--- config.mk ---
export PLATFORM = ihp-sg13g2
export DESIGN_NAME = vec_alu_scheduler
export DESIGN_NICKNAME = d
export VERILOG_FILES = /design/src/rtl/vec_alu_pkg.sv /design/src/rtl/vec_alu_scheduler_rr_arbiter.sv /design/src/rtl/vec_alu_scheduler.sv
export SDC_FILE = /design/constraint.sdc
export NUM_CORES = 1
export LEC_CHECK = 0
export BUFFER_PORTS_ARGS = -buffer_cell sg13g2_buf_2
export CAP_MARGIN = 20
export CELL_PAD_IN_SITES_DETAIL_PLACEMENT = 0
export CELL_PAD_IN_SITES_GLOBAL_PLACEMENT = 1
export CORE_AREA = 18 18 350 353
export CTS_CLUSTER_SIZE = 4
export DETAILED_ROUTE_END_ITERATION = 6
export DIE_AREA = 0 0 368 371
export PLACE_DENSITY_LB_ADDON = 0.12
export SYNTH_ARGS = -nofsm -noshare
export SYNTH_HDL_FRONTEND = slang
export SYNTH_SLANG_ARGS = --single-unit
--- constraint.sdc ---
create_clock -name clk -period 3.04 [get_ports clk]
set_input_delay 0.608 -clock clk [delete_from_list [all_inputs] [get_ports clk]]
set_output_delay 0.608 -clock clk [all_outputs]
set_load 0.02 [all_outputs]
--- src/rtl/vec_alu_pkg.sv ---
// Shared constants, ALU control codes and pipeline stage records for the
// vector ALU scheduler.
package vec_alu_pkg;

  localparam int VEC_W    = 128;
  localparam int LANE_W   = 32;
  localparam int MAX_ID_W = 2;

  typedef enum logic [2:0] {
    ALU_ADD = 3'b000,
    ALU_SUB = 3'b001,
    ALU_AND = 3'b010,
    ALU_OR  = 3'b011,
    ALU_XOR = 3'b100,
    ALU_SLL = 3'b101,
    ALU_SRL = 3'b110,
    ALU_SRA = 3'b111
  } alu_op_e;

  typedef struct packed {
    logic                valid;
    logic [MAX_ID_W-1:0] id;
    logic                vec;
    alu_op_e             ctrl;
    logic [VEC_W-1:0]    a;
    logic [VEC_W-1:0]    b;
  } issue_t;

  typedef struct packed {
    logic                valid;
    logic [MAX_ID_W-1:0] id;
    logic                zero;
    logic [VEC_W-1:0]    result;
  } resp_t;

  // Scalar operations only carry the low lane; upper lanes read as zero.
  function automatic logic [VEC_W-1:0] lane_mask(input logic [VEC_W-1:0] d, input logic vec);
    lane_mask = vec ? d : {{(VEC_W-LANE_W){1'b0}}, d[LANE_W-1:0]};
  endfunction

endpackage

--- src/rtl/vec_alu_scheduler_rr_arbiter.sv ---
// Round-robin arbiter: one-hot grant starting one past the last accepted
// requester; the pointer only moves when a grant is actually taken.
module rr_arbiter #(
  parameter int NUM_REQ = 2,
  parameter int ID_W    = 1
) (
  input  logic               clk,
  input  logic               rst,
  input  logic [NUM_REQ-1:0] req_i,
  input  logic               en_i,
  input  logic               accept_i,
  output logic [NUM_REQ-1:0] grant_o,
  output logic [ID_W-1:0]    grant_idx_o
);

  logic [ID_W-1:0] last_q;
  logic [ID_W-1:0] last_d;
  logic [ID_W-1:0] cand;
  logic            found;

  // Search order last+1, last+2, ... wrapping modulo NUM_REQ.
  always_comb begin
    grant_o     = '0;
    grant_idx_o = '0;
    found       = 1'b0;
    cand        = '0;
    for (int k = 1; k <= NUM_REQ; k++) begin
      cand = ID_W'((int'(last_q) + k) % NUM_REQ);
      if (en_i && !found && req_i[cand]) begin
        grant_o[cand] = 1'b1;
        grant_idx_o   = cand;
        found         = 1'b1;
      end else begin
        found = found;
      end
    end
    last_d = accept_i ? grant_idx_o : last_q;
  end

  // Reset parks the pointer on the last requester so requester 0 wins first.
  always_ff @(posedge clk) begin
    if (rst) begin
      last_q <= ID_W'(NUM_REQ - 1);
    end else begin
      last_q <= last_d;
    end
  end

endmodule

--- src/rtl/vec_alu_scheduler.sv ---
// Shares one combinational vector ALU between NUM_REQ requesters through a
// two-stage issue/response pipeline with round-robin admission.
module vec_alu_scheduler
  import vec_alu_pkg::*;
#(
  parameter int  NUM_REQ = 2,
  parameter int  CNT_W   = 32,
  localparam int ID_W    = (NUM_REQ > 2) ? 2 : 1
) (
  input  logic                     clk,
  input  logic                     rst,
  input  logic [NUM_REQ-1:0]       req_valid,
  output logic [NUM_REQ-1:0]       req_ready,
  input  logic [NUM_REQ*VEC_W-1:0] req_a,
  input  logic [NUM_REQ*VEC_W-1:0] req_b,
  input  logic [NUM_REQ*3-1:0]     req_ctrl,
  input  logic [NUM_REQ-1:0]       req_vec,
  output logic [VEC_W-1:0]         alu_a,
  output logic [VEC_W-1:0]         alu_b,
  output logic [2:0]               alu_ctrl,
  output logic                     alu_vec,
  input  logic [VEC_W-1:0]         alu_result,
  input  logic                     alu_zero,
  output logic                     rsp_valid,
  input  logic                     rsp_ready,
  output logic [ID_W-1:0]          rsp_id,
  output logic [VEC_W-1:0]         rsp_result,
  output logic                     rsp_zero,
  output logic [CNT_W-1:0]         op_count
);

  issue_t             s1_q, s1_d;
  resp_t              s2_q, s2_d;
  logic [CNT_W-1:0]   cnt_q, cnt_d;
  logic               s2_adv, s1_free, accept;
  logic [NUM_REQ-1:0] grant;
  logic [ID_W-1:0]    grant_idx;
  logic [VEC_W-1:0]   sel_a, sel_b;
  logic [2:0]         sel_ctrl;
  logic               sel_vec;

  rr_arbiter #(.NUM_REQ(NUM_REQ), .ID_W(ID_W)) u_arb (
    .clk         (clk),
    .rst         (rst),
    .req_i       (req_valid),
    .en_i        (s1_free & ~rst),
    .accept_i    (accept),
    .grant_o     (grant),
    .grant_idx_o (grant_idx)
  );

  // Pipeline advance conditions and winner operand select.
  always_comb begin
    s2_adv    = s1_q.valid & (~s2_q.valid | rsp_ready);
    s1_free   = ~s1_q.valid | s2_adv;
    accept    = |(req_valid & grant);
    req_ready = grant;
    sel_a     = req_a[int'(grant_idx)*VEC_W +: VEC_W];
    sel_b     = req_b[int'(grant_idx)*VEC_W +: VEC_W];
    sel_ctrl  = req_ctrl[int'(grant_idx)*3 +: 3];
    sel_vec   = req_vec[grant_idx];
  end

  // Next state of the issue stage, response stage and op counter.
  always_comb begin
    s1_d  = s1_q;
    s2_d  = s2_q;
    cnt_d = cnt_q;
    if (accept) begin
      s1_d = '{valid: 1'b1, id: MAX_ID_W'(grant_idx), vec: sel_vec, ctrl: alu_op_e'(sel_ctrl),
               a: lane_mask(sel_a, sel_vec), b: lane_mask(sel_b, sel_vec)};
      cnt_d = cnt_q + CNT_W'(1);
    end else if (s2_adv) begin
      s1_d.valid = 1'b0;
    end else begin
      s1_d = s1_q;
    end
    // A consumed response is overwritten in the same edge when S1 advances.
    if (s2_adv) begin
      s2_d = '{valid: 1'b1, id: s1_q.id, zero: alu_zero, result: lane_mask(alu_result, s1_q.vec)};
    end else if (s2_q.valid && rsp_ready) begin
      s2_d.valid = 1'b0;
    end else begin
      s2_d = s2_q;
    end
  end

  // ALU is driven only while S1 holds an operation.
  always_comb begin
    alu_a    = s1_q.valid ? s1_q.a : '0;
    alu_b    = s1_q.valid ? s1_q.b : '0;
    alu_ctrl = s1_q.valid ? s1_q.ctrl : 3'b000;
    alu_vec  = s1_q.valid ? s1_q.vec : 1'b0;
  end

  // Stage and counter registers.
  always_ff @(posedge clk) begin
    if (rst) begin
      s1_q  <= '0;
      s2_q  <= '0;
      cnt_q <= '0;
    end else begin
      s1_q  <= s1_d;
      s2_q  <= s2_d;
      cnt_q <= cnt_d;
    end
  end

  assign rsp_valid  = s2_q.valid;
  assign rsp_id     = ID_W'(s2_q.id);
  assign rsp_result = s2_q.result;
  assign rsp_zero   = s2_q.zero;
  assign op_count   = cnt_q;

endmodule

--- ihp-sg13g2_excerpts/config.mk ---
# Some lines of ihp-sg13g2/config.mk
# The design's config.mk overrides what is set with ?=.
export DONT_USE_CELLS += \
sg13g2_lgcp_1 \
sg13g2_sighold \
sg13g2_slgcp_1 \
sg13g2_dfrbp_2
export MIN_ROUTING_LAYER    ?= Metal2
export MAX_ROUTING_LAYER    ?= Metal5
--- ihp-sg13g2_excerpts/tech.lef ---
# Some lines of ihp-sg13g2/lef/sg13g2_tech.lef
LAYER Metal1
  TYPE ROUTING ;
  DIRECTION HORIZONTAL ;
  PITCH 0.42 ;
  WIDTH 0.16 ;
END Metal1
LAYER Metal2
  TYPE ROUTING ;
  DIRECTION VERTICAL ;
  PITCH 0.48 ;
  WIDTH 0.20 ;
END Metal2
LAYER Metal3
  TYPE ROUTING ;
  DIRECTION HORIZONTAL ;
  PITCH 0.42 ;
  WIDTH 0.20 ;
END Metal3
LAYER Metal4
  TYPE ROUTING ;
  DIRECTION VERTICAL ;
  PITCH 0.48 ;
  WIDTH 0.20 ;
END Metal4
LAYER Metal5
  TYPE ROUTING ;
  DIRECTION HORIZONTAL ;
  PITCH 0.42 ;
  WIDTH 0.20 ;
END Metal5
# Some lines of ihp-sg13g2/lef/sg13g2_stdcell.lef
SITE CoreSite
  CLASS CORE ;
  SIZE 0.48 BY 3.78 ;
END CoreSite
--- ihp-sg13g2_excerpts/setRC.tcl ---
# Some lines of ihp-sg13g2/setRC.tcl
# kohm/um and pF/um, for estimates until the routed wires are extracted.
set_layer_rc -layer Metal2 -resistance 2.53519E-03 -capacitance 1.69121E-04
set_layer_rc -layer Metal3 -resistance 1.54329E-03 -capacitance 1.82832E-04
set_layer_rc -layer Metal4 -resistance 6.31424E-04 -capacitance 1.66454E-04
set_layer_rc -layer Metal5 -resistance 6.84051E-04 -capacitance 8.57431E-05
set_wire_rc -signal -resistance 2.07259E-03 -capacitance 1.73072E-04
set_wire_rc -clock -resistance 2.48603E-03 -capacitance 1.44812E-04
--- ihp-sg13g2_excerpts/cells.lib ---
/* An excerpt, not the whole library; the values are those that the flow read. Cells: for some kinds
   of gate, the type with the most total area after synthesis (run 1). Some cells of the worst setup
   path after layout (run 1) are included. Delay tables are given for some arcs of that path, cut to
   the rows and columns near its slews and loads. Further tables are examples, with their first few
   index points only. Everything else is left out. */
/* ihp-sg13g2/lib/sg13g2_stdcell_typ_1p20V_25C.lib */
library (sg13g2_stdcell_typ_1p20V_25C) {
  delay_model : table_lookup;
  capacitive_load_unit (1,pf);
  leakage_power_unit : "1pW";
  time_unit : "1ns";
  voltage_unit : "1V";
  nom_temperature : 25;
  nom_voltage : 1.2;
  operating_conditions (sg13g2_stdcell_typ_1p20V_25C) {
    process : 1;
    temperature : 25;
    voltage : 1.2;
  }
  lu_table_template (TIMING_DELAY_7x7ds1) {
    variable_1 : input_net_transition;
    variable_2 : total_output_net_capacitance;
  }
  power_lut_template (passive_POWER_7x1ds1) {
    variable_1 : input_transition_time;
  }
  cell (sg13g2_a21oi_1) {
    area : 9.072;
    cell_leakage_power : 114.477;
    pin (Y) {
      direction : "output";
      function : "!((A1*A2)+B1)";
      max_capacitance : 0.3;
    }
    pin (A1) {
      direction : "input";
      capacitance : 0.00301392;
      rise_capacitance : 0.00298592;
      fall_capacitance : 0.00304192;
    }
    pin (A2) {
      direction : "input";
      capacitance : 0.00304949;
      rise_capacitance : 0.00309582;
      fall_capacitance : 0.00300316;
    }
    pin (B1) {
      direction : "input";
      capacitance : 0.00287829;
      rise_capacitance : 0.0029488;
      fall_capacitance : 0.00280779;
    }
  }
  cell (sg13g2_and2_1) {
    area : 9.072;
    cell_leakage_power : 137.61;
    pin (X) {
      direction : "output";
      function : "(A*B)";
      max_capacitance : 0.3;
      timing () {
        related_pin : "A";
        timing_sense : positive_unate;
        timing_type : combinational;
        cell_rise (TIMING_DELAY_7x7ds1) {
          index_1 ("0.0966, 0.174, 0.3294");
          index_2 ("0.0234, 0.039");
          values ( \
            "0.168245, 0.211872", \
            "0.190195, 0.234048", \
            "0.222967, 0.266575" \
          );
        }
      }
    }
    pin (A) {
      direction : "input";
      capacitance : 0.00254256;
      rise_capacitance : 0.00254437;
      fall_capacitance : 0.00254074;
    }
    pin (B) {
      direction : "input";
      capacitance : 0.00253612;
      rise_capacitance : 0.0025895;
      fall_capacitance : 0.00248274;
    }
  }
  cell (sg13g2_buf_1) {
    area : 7.2576;
    pin (X) {
      direction : "output";
      function : "A";
      max_capacitance : 0.3;
      timing () {
        related_pin : "A";
        timing_sense : positive_unate;
        timing_type : combinational;
        cell_rise (TIMING_DELAY_7x7ds1) {
          index_1 ("0.0966, 0.174, 0.3294");
          index_2 ("0.0234, 0.039, 0.0648");
          values ( \
            "0.149228, 0.192875, 0.26469", \
            "0.170779, 0.214343, 0.286279", \
            "0.202704, 0.246186, 0.317797" \
          );
        }
      }
    }
    pin (A) {
      direction : "input";
      capacitance : 0.00226339;
      rise_capacitance : 0.00229273;
      fall_capacitance : 0.00223405;
    }
  }
  cell (sg13g2_buf_2) {
    area : 9.072;
    pin (X) {
      direction : "output";
      function : "A";
      max_capacitance : 0.6;
      timing () {
        related_pin : "A";
        timing_sense : positive_unate;
        timing_type : combinational;
        cell_rise (TIMING_DELAY_7x7ds1) {
          index_1 ("0.0966, 0.174");
          index_2 ("0.001, 0.0468, 0.078");
          values ( \
            "0.0935084, 0.164723, 0.20844", \
            "0.117733, 0.190429, 0.234213" \
          );
        }
      }
    }
    pin (A) {
      direction : "input";
      capacitance : 0.00261926;
      rise_capacitance : 0.002663;
      fall_capacitance : 0.00257552;
    }
  }
  cell (sg13g2_dfrbpq_1) {
    area : 48.9888;
    cell_leakage_power : 510.516;
    pin (Q) {
      direction : "output";
      function : "IQ";
      max_capacitance : 0.3;
      timing () {
        related_pin : "CLK";
        timing_sense : non_unate;
        timing_type : rising_edge;
        cell_rise (TIMING_DELAY_7x7ds1) {
          index_1 ("0.0186, 0.0966");
          index_2 ("0.0234, 0.039, 0.0648");
          values ( \
            "0.221556, 0.264872, 0.336742", \
            "0.259702, 0.303134, 0.374646" \
          );
        }
      }
    }
    pin (CLK) {
      direction : "input";
      capacitance : 0.00276968;
      rise_capacitance : 0.00296935;
      fall_capacitance : 0.00253673;
      internal_power () {
        rise_power (passive_POWER_7x1ds1) {
          index_1 ("0.0186, 0.0966");
          values ( \
            "0.0110468, 0.0106605" \
          );
        }
      }
    }
    pin (D) {
      direction : "input";
      capacitance : 0.00141962;
      rise_capacitance : 0.00140953;
      fall_capacitance : 0.00142972;
    }
    pin (RESET_B) {
      direction : "input";
      capacitance : 0.00508666;
      rise_capacitance : 0.00509659;
      fall_capacitance : 0.00507838;
    }
    ff (IQ,IQN) {
      clear : "RESET_B'";
      clocked_on : "CLK";
      next_state : "D";
    }
  }
  cell (sg13g2_mux2_1) {
    area : 18.144;
    cell_leakage_power : 246.339;
    pin (X) {
      direction : "output";
      function : "(!S*A0)+(S*A1)";
      max_capacitance : 0.3;
    }
    pin (A0) {
      direction : "input";
      capacitance : 0.00278055;
      rise_capacitance : 0.00282301;
      fall_capacitance : 0.00273808;
    }
    pin (A1) {
      direction : "input";
      capacitance : 0.00288461;
      rise_capacitance : 0.0029269;
      fall_capacitance : 0.00284232;
    }
    pin (S) {
      direction : "input";
      capacitance : 0.00505031;
      rise_capacitance : 0.00509659;
      fall_capacitance : 0.00500403;
    }
  }
  cell (sg13g2_nand2_1) {
    area : 7.2576;
    cell_leakage_power : 81.2456;
    pin (Y) {
      direction : "output";
      function : "!(A*B)";
      max_capacitance : 0.3;
    }
    pin (A) {
      direction : "input";
      capacitance : 0.00288593;
      rise_capacitance : 0.00292764;
      fall_capacitance : 0.00284422;
    }
    pin (B) {
      direction : "input";
      capacitance : 0.00297812;
      rise_capacitance : 0.00309603;
      fall_capacitance : 0.0028602;
    }
  }
}
; Word-level counts from Yosys, hierarchy flattened
; Index checks and enable logic that the tools add are counted.
[op_classes]
addsub = 3
n_mul = 1
order_cmp = 5
shift = 3
mux = 26
bitwise = 9
n_reduce_logical = 10
[ops]
columns = operator, count
row1 = two-way mux 128 bit, 5
row2 = variable part select 256 x 9 -> 128 bit, 2
row3 = two-way mux 263 bit, 1
row4 = two-way mux 132 bit, 1
row5 = adder 32 x 1 -> 32 bit (second input constant), 1
row6 = two-way mux 1 bit, 14
row7 = logical AND 1 bit, 6
row8 = less-than comparator 1 x 2 -> 1 bit (second input constant), 3
row9 = variable part select 6 x 4 -> 3 bit, 1
row10 = two-way mux 2 bit, 2
row11 = nonzero test 2 bit, 2
row12 = multiplier 1 x 2 -> 3 bit (second input constant), 1
row13 = two-way mux 3 bit, 1
row14 = inverter 1 bit, 3
row15 = adder 1 bit (second input constant), 2
row16 = AND 1 bit, 2
row17 = AND 2 bit, 1
row18 = demux 1 bit (select 1 bit), 2
row19 = >= comparator 1 bit (second input constant), 2
row20 = OR 1 bit, 2
row21 = OR 2 bit, 1
row22 = OR reduction 2 bit, 1
row23 = logical NOT 1 bit, 1
[totals]
register_bits = 426
in_bits = 654
out_inout_bits = 425
wordCells = 69

; Depth between registers and ports, before layout
; Gate-level depths: netlist (run 1).
[depth]
depth_word = 15
depth_mapped = 12
ltp_nobuf = 6

; Modules after synthesis
; Synthesis (run 1) repeated with hierarchy kept, for this count alone.
[hier_totals]
cells_unflattened = 2331
hier_area_um2 = 40274.2
[modules_own_cells]
columns = module, instances, cells_per_inst, area_per_inst_um2, seq_area_each_um2
row1 = vec_alu_scheduler, 1, 2320, 40136.3, 20820.2
row2 = rr_arbiter, 1, 11, 137.9, 49.0

; Worst setup path before layout (run 1)
; No wires, ideal clock.
[synth_timing]
path_kind = input to output
start = input port rsp_ready
end = output port req_ready[1]
arrival_time_ns = 1.388
required_ns = 2.432
path_slack_ns = 1.044
path_stages = 8
path_buffers = 5
cell_sequence = nand3b_1 -> buf_8 -> nand4_1 -> buf_8 -> inv_8 -> buf_4 -> buf_2 -> buf_1
[synth_between]
elab_chain_len = 10
elab_cells_between_ends = 12
cone_classes = mux (3) / bitwise (5) / reduce/logical (4)
[synth_lines]
columns = item, line
row1 = from (decl), vec_alu_scheduler.sv:25  ; input logic rsp_ready,
row2 = OR 1 bit (*), vec_alu_scheduler.sv:54  ; s2_adv = s1_q.valid & (~s2_q.valid | rsp_ready);
row3 = AND 1 bit (*), vec_alu_scheduler.sv:54
row4 = OR 1 bit (*), vec_alu_scheduler.sv:55  ; s1_free = ~s1_q.valid | s2_adv;
row5 = AND 1 bit (*), vec_alu_scheduler.sv:46  ; .en_i (s1_free & ~rst),
row6 = logical AND 1 bit, vec_alu_scheduler_rr_arbiter.sv:29  ; if (en_i && !found && req_i[cand]) begin
row7 = two-way mux 1 bit, vec_alu_scheduler_rr_arbiter.sv:29
row8 = logical NOT 1 bit, vec_alu_scheduler_rr_arbiter.sv:29
row9 = logical AND 1 bit (2 in a row), vec_alu_scheduler_rr_arbiter.sv:29
row10 = two-way mux 2 bit (*), vec_alu_scheduler_rr_arbiter.sv:29
row11 = to (decl), vec_alu_scheduler.sv:13  ; output logic [NUM_REQ-1:0] req_ready,
; Mark *: on every way between the ends. The rest lies on a longest branch, timed or not.

; Worst setup path in the final report (run 1)
[layout_timing]
start = register s1_q[262] (netlist name)
end = output port alu_a[52]
[layout_between]
elab_chain_len = 1
[layout_lines]
columns = item, line
row1 = from (decl), vec_alu_scheduler.sv:32  ; issue_t s1_q, s1_d;
row2 = from (signal assigned), vec_alu_scheduler.sv:99  ; s1_q <= '0;
row3 = from (signal assigned), vec_alu_scheduler.sv:103  ; s1_q <= s1_d;
row4 = two-way mux 128 bit, vec_alu_scheduler.sv:90  ; alu_a = s1_q.valid ? s1_q.a : '0;
row5 = to (decl), vec_alu_scheduler.sv:18  ; output logic [VEC_W-1:0] alu_a,
; No other way between the ends.

; Cells and area after synthesis (run 1), for the excerpt's cell types
[synth_cell_usage]
columns = cell_type, count, area_um2
row1 = dfrbpq_1, 426, 20869.2
row2 = a21oi_1, 335, 3039.1
row3 = nand2_1, 373, 2707.1
row4 = and2_1, 270, 2449.4
row5 = mux2_1, 70, 1270.1
row6 = buf_1, 129, 936.2
row7 = buf_2, 61, 553.4
row8 = other types (27), 645, 6951.0
row9 = total, 2309, 38775.5

; Cell delays on the worst setup path of the routed design (run 1)
; With extracted wires. A load is pins plus wire; the timer also models wire resistance, so a delay can differ from the table's value at that load.
[layout_launch]
path_kind = register to output
launch_clk_at_ns = 0.3426
[layout_arcs]
columns = cell_type, arc, edges, input_wire_delay_ns, input_transition_ns, fanout, load_pF, arc_delay_ns, t_out_ns
row1 = dfrbpq_1, CLK -> Q, rise -> rise, 0.0000, 0.0218, 4, 0.0276, 0.2346, 0.5772
row2 = buf_1, A -> X, rise -> rise, 0.0003, 0.1177, 8, 0.0594, 0.2540, 0.8315
row3 = buf_1, A -> X, rise -> rise, 0.0025, 0.2463, 6, 0.0357, 0.2197, 1.0536
row4 = buf_1, A -> X, rise -> rise, 0.0008, 0.1520, 7, 0.0407, 0.2126, 1.2670
row5 = buf_1, A -> X, rise -> rise, 0.0005, 0.1714, 8, 0.0396, 0.2150, 1.4825
row6 = buf_1, A -> X, rise -> rise, 0.0004, 0.1668, 6, 0.0296, 0.1858, 1.6687
row7 = and2_1, A -> X, rise -> rise, 0.0003, 0.1268, 1, 0.0253, 0.1819, 1.8509
row8 = buf_2, A -> X, rise -> rise, 0.0007, 0.1112, 1, 0.0339, 0.1488, 2.0004
[layout_capture]
arrival_time_ns = 2.0015
required_ns = 2.4320
path_slack_ns = 0.4305

==> metrics, run 1 <==
First-pass DRT Iterations 5; Tap Cells 0; Synth top cells by count dfrbpq_1, nand2_1, a21oi_1; row count 88; Worst Setup Path Type reg -> out; GRT Total Usage 13.6%; setup TNS 0 ns; CP Data Required Time 2.43 ns; number of hold violations in the final report 0; Sw Share 17.3%; HP Class reg -> reg; Final ANT Viol Nets 0; global-route wire length before repair 204 mm; Slew Viols, Final 0; Pwr Density 306 nW/um2; slew at the pin closest to its max-slew limit 0.488 ns; Seq/Total Area, Yosys 53.8%; synth unique cells 34; drc violations 0; fin crit period 2.61 ns; initial antenna violation count 0; Iter 0 DRT Violations 1447; Reg power frac 45.4%; ANT cells 0; Nets 4679; hold_ws 0.289 ns; Netlist Area Pre-Place 38800 um2; final setup fails 0; leading register cell type out of synthesis dfrbpq_1; Tcrit/Tclk final 85.8%; total clock sinks 426; Yosys top cell by area dfrbpq_1; initial core utilization 35.2%; die height 371 um; Max Buffers Root-to-Sink 3; Clock Pin Slew Worst Setup and Hold Paths 0.02 ns; later-pin clock latency in the skew report 0.35 ns; Crit. End Element output pin; fraction of layout cells with a size suffix above 1 30.5%; DR vias/cell 5.62; CTS tree done; Comb power frac 6.5%; Root Driver buf_16; final core occ 51.8%; Int Pwr 14.5 mW; cell with the most instances after synthesis dfrbpq_1; pin count of the biggest net entering global routing 17; worst path arrival time 2.00 ns; Post-CTS Hold Buffers 0; H-tree depth 4; status finished with violations; vias 22700; post-CTS setup buffer count 0; fmax 383 MHz; Boundary Pins 1079; worst vdd ir 12.0 mV; synthesized instance count 2309; startpoint types register; failing checks fanout limit; synthesis-to-finish area growth 47.4%; Clock Skews 0.00821 ns; pins over their fanout limit 1; Net Sw Power 3.04 mW; Routed wire per std cell 36.8 um; PostCTS Resize Cnt 0; routability cong. 0.694; CTS buffer count 124; dpl hpwl 127 mm; count of input and output buffers 1078; vias in the first global route 23700; Yosys Warn Count 1; die area 137000 um2; leakage power 3680 nW; die width 368 um; wirelength, routed 148 mm; largest fanout on the critical path 8; total grt overflow 0; unrepaired setup endpoints after global routing false; PnR Total Power 17.5 mW; #FFs+latches synth 426; top cells by area, synth dfrbpq_1, a21oi_1, nand2_1; MaxCap Viol Count 0; floorplan core area 110000 um2; max_slew headroom 80.5%; syn avg cell area 16.8 um2; Synth top area share 53.8%; Clk pwr share 48.1%
## cell usage in the layout, fill, tap and decap left out, types with 2 or more instances in the layout
master / n
o21ai_1: 82
buf_4: 2
buf_16: 129
buf_8: 2
a22oi_1: 192
dfrbpq_1: 426
nor2_1: 152
xor2_1: 9
inv_1: 6
and4_1: 3
nand2b_1: 2
and2_1: 270
nand4_1: 13
a21oi_1: 335
buf_1: 299
nor3_1: 6
xnor2_1: 5
nand3_1: 112
nor2b_1: 4
buf_2: 1089
mux2_1: 70
or3_1: 11
tiehi: 426
nand2_1: 373
## layer usage
layer	part of all wire (%)	global-route usage (%)	routed length, um
Metal2	48	31.0	71600
Metal3	49	24.0	72700
Metal4	2.7	0.127	4020
Metal5	0.097	0.0346	144
## stage by stage
step / setup WS [ns] / cells / cell area (um2)
2_1_floorplan: 1.04 / 2734 / 41900
3_5_place_dp: 0.478 / 3899 / 51300
3_3_place_gp: 0.572 / 3899 / 51300
6_report: 0.430 / 4029 / 57200
5_1_grt: 0.297 / 4029 / 57200
4_1_cts: 0.420 / 4029 / 57200
## final timing paths
check	start	endpoint	slack, ns	cells after the start
max	s1_q[262]	alu_a[52]	0.43	7
min	rsp_result[52]	rsp_result[52]	0.29	2
max reg2reg	s1_q[262]	s1_q[244]	1.04	8
min reg2reg	rsp_result[52]	rsp_result[52]	0.29	2
## kinds of logic (layout without fill, tap and decap cells)
logic type	count (synthesis)	in the layout	synth area share (%)
AND/OR/NAND/NOR	953	953	20.1
AO/OA/AOI/OAI	610	610	15.2
flip-flops	426	426	53.8
buffers and inverters	235	1530	7.08
multiplexers	70	70	3.28
XOR/XNOR	14	14	0.524
other	1	426	0.0187
## power by group through the flow
stage	clock [mW]	sequential, mW	combinational, mW
after floorplan	0	7.99	0.561
after global placement	0	8.00	1.10
after detailed placement	0	8.00	1.11
after CTS	8.50	7.95	1.11
after global routing	8.76	7.97	1.23
final	8.44	7.95	1.13
## layout make-up
type	count	area, um2
Tie cell	426	3090
Sequential cell	426	20900
Inverter	8	61.7
Clock inverter	1	7.26
Timing Repair Buffer	1392	12100
Clock buffer	129	5850
Fill cell	6524	53200
Multi-Input combinational cell	1647	15200
## worst max-delay path: stages, from the launching register on
cell and delay, ns:
dfrbpq_1 0.23, buf_1 0.25, buf_1 0.22, buf_1 0.21, buf_1 0.22, buf_1 0.19
and2_1 0.18, buf_2 0.15
## state kept, by name (all words and copies together), names as in the netlist
name,flops
op_count,32
rsp_id,1
rsp_result,128
rsp_valid,1
rsp_zero,1
s1_q,262
u_arb.last_q,1
Power figures use the tool's default switching activity.
==> run 2, diff against run 1 <==
--- a/config.mk
+++ b/config.mk
@@ -9,11 +9,13 @@
 export CAP_MARGIN = 20
 export CELL_PAD_IN_SITES_DETAIL_PLACEMENT = 0
 export CELL_PAD_IN_SITES_GLOBAL_PLACEMENT = 1
-export CORE_AREA = 18 18 350 353
+export CORE_AREA = 18 18 352 355
 export CTS_CLUSTER_SIZE = 4
 export DETAILED_ROUTE_END_ITERATION = 6
-export DIE_AREA = 0 0 368 371
+export DIE_AREA = 0 0 370 373
+export HOLD_SLACK_MARGIN = 0.1
 export PLACE_DENSITY_LB_ADDON = 0.12
 export SYNTH_ARGS = -nofsm -noshare
 export SYNTH_HDL_FRONTEND = slang
+export SYNTH_HIERARCHICAL = 1
 export SYNTH_SLANG_ARGS = --single-unit
==> metrics, run 2 <==
max reg flops 262; worst path arrival time 1.95 ns; critical path depth 8; Placed Instance Area 53300 um2; synth unique cells 35; vias 22300; CP Cell Sequence buf_1 -> buf_1 -> buf_1 -> buf_1 -> buf_1 -> buf_1 -> and2_1 -> buf_2; Worst Setup Path Type reg -> out; Hold EP rsp_result[105]; Seq/Total Area, Yosys 51.8%; PostCTS Resize Cnt 0; delay-heaviest family, CP buffers and inverters; failing checks fanout limit; commonest non-fill, non-tap cells in the layout buf_2, dfrbpq_1, tiehi; synthesis-to-finish area growth 47.0%; die width 370 um; CP dominant cell by count buf_1; crit path from s1_q[262]; fin crit period 2.56 ns; cell with the most instances after synthesis dfrbpq_1; Synth top area share 51.8%; Netlist Area Pre-Place 40300 um2; initial core utilization 36.3%; count of input and output buffers 1078; H-tree depth 4; Register Area 20900 um2; fmax 390 MHz; Yosys top cell by area dfrbpq_1; Final ANT Viol Nets 0; Tap Cells 0; pin count of the biggest net entering global routing 17; Yosys Warn Count 4; Crit. End Element output pin; global-route wire length before repair 199 mm; leakage power 3630 nW; fraction of layout cells with a size suffix above 1 30.7%; Nets 4702; Fillers 6332; commonest non-fill, non-tap cell in the layout buf_2; hold_ws 0.293 ns; synthesized instance count 2331; ANT cells 0; final setup fails 0; Layout Cell Area excl Fill 59200 um2; slew at the pin closest to its max-slew limit 0.582 ns; top cells by area, synth dfrbpq_1, mux2_1, nor2_1; Clock Pin Slew Worst Setup and Hold Paths 0.02 ns; WHS Path Cells 2; vias in the first global route 23500; initial antenna violation count 0; Root Driver buf_16; pins over their fanout limit 1; number of hold violations in the final report 0; RR Endpoint s1_q[250]; slowest stage delay, CP 0.30 ns; post-CTS setup buffer count 0; total clock sinks 426; R2R Setup Slk 0.98 ns; Slowest cell on crit path dfrbpq_1; later-pin clock latency in the skew report 0.34 ns; leading register cell type out of synthesis dfrbpq_1; total grt overflow 0; #FFs+latches synth 426; syn avg cell area 17.3 um2; Slew Viols, Final 0; worst vdd ir 8.50 mV; Tcrit/Tclk final 84.3%; drc violations 0; die height 373 um; worst hold path startpoint rsp_result[105]; setup TNS 0 ns; Pwr Density 295 nW/um2; die area 138000 um2; unrepaired setup endpoints after global routing false; routability cong. 0.670; floorplan core area 111000 um2; MaxCap Viol Count 0; status finished with violations; CP Data Required Time 2.43 ns; Reg with most FFs s1_q; Iter 0 DRT Violations 1063; R2R Path Start rsp_valid; Worst Reg-to-Reg Cells 12; startpoint types register; final core occ 53.4%; Routed wire per std cell 35.6 um; CTS tree done; max_slew headroom 76.8%; largest fanout on the critical path 8; GRT Total Usage 13.1%; HP Class reg -> reg; multi-input logic area 17100 um2; dpl hpwl 124 mm; Synth top cells by count dfrbpq_1, nor2_1, mux2_1; First-pass DRT Iterations 5; row count 88; Boundary Pins 1079; CTS buffer count 124; Clock Skews 0.0129 ns; Max Buffers Root-to-Sink 3; DR vias/cell 5.50; wirelength, routed 144 mm; Buf+Inv Stages, Crit Path 7; Post-CTS Hold Buffers 0
[run 2: cell types whose count changed after synthesis, sizes merged, moves of 9 or more]
cell   change
nor3      +72
o21ai     -71
a21oi    -187
mux2     +203
nor2b      +9
nand3     -10
nand2    -193
nor2     +200
[run 2: power breakdown]
| group | switching [mW] | internal, mW |
|---|---|---|
| clock network | 2.29 | 6.13 |
| logic | 0.637 | 0.544 |
| registers | 0.0607 | 7.82 |
| total | 2.99 | 14.5 |
[run 2: routing by layer]
metal | wire [um] | part of all wire [%] | GRT usage [%]
Metal5 | 0 | 0 | 0
Metal3 | 68400 | 47 | 22.4
Metal4 | 2790 | 1.9 | 0.157
Metal2 | 72900 | 51 | 30.6
[run 2: kinds of logic (layout without fill, tap and decap cells)]
| family | count (synthesis) | count (layout) | share of synthesized area, % |
|---|---|---|---|
| buffers and inverters | 248 | 1545 | 5.64 |
| DFF | 426 | 426 | 51.8 |
| and+or+nand+nor | 1022 | 1022 | 21.1 |
| muxes | 273 | 273 | 12.3 |
| xor gates and xnor gates | 7 | 7 | 0.252 |
| AOI/OAI and AO/OA | 353 | 353 | 8.84 |
| other | 2 | 426 | 0.0360 |
[run 2: worst max-delay path by stage]
stage / endpoint / slack [ns]
2_1_floorplan: op_count[30] / 0.65
3_3_place_gp: s1_q[245] / 0.57
4_1_cts: alu_b[98] / 0.37
5_1_grt: alu_b[98] / 0.23
6_report: alu_b[98] / 0.48
3_5_place_dp: s1_q[250] / 0.49
[run 2: area by class of cell]
type	instances	share of cell area, %
sequential	426	35.2
inverter	14	0.129
multi-input combinational	1655	28.9
timing repair buffer	1401	20.6
clock buffer	129	9.88
tie	426	5.22
clock inverter	1	0.0123
[run 2: tightest hold or removal path, stage by stage (launching register included)]
cell and delay (ns):
dfrbpq_1 0.17, nand2_1 0.03, a21oi_1 0.05
[run 2: stage by stage]
stage	setup slack [ns]	std cells	total power [mW]
3_3_place_gp	0.569	3922	9.08
3_5_place_dp	0.488	3922	9.09
5_1_grt	0.228	4052	17.9
2_1_floorplan	0.649	2755	8.52
4_1_cts	0.369	4052	17.5
6_report	0.477	4052	17.5
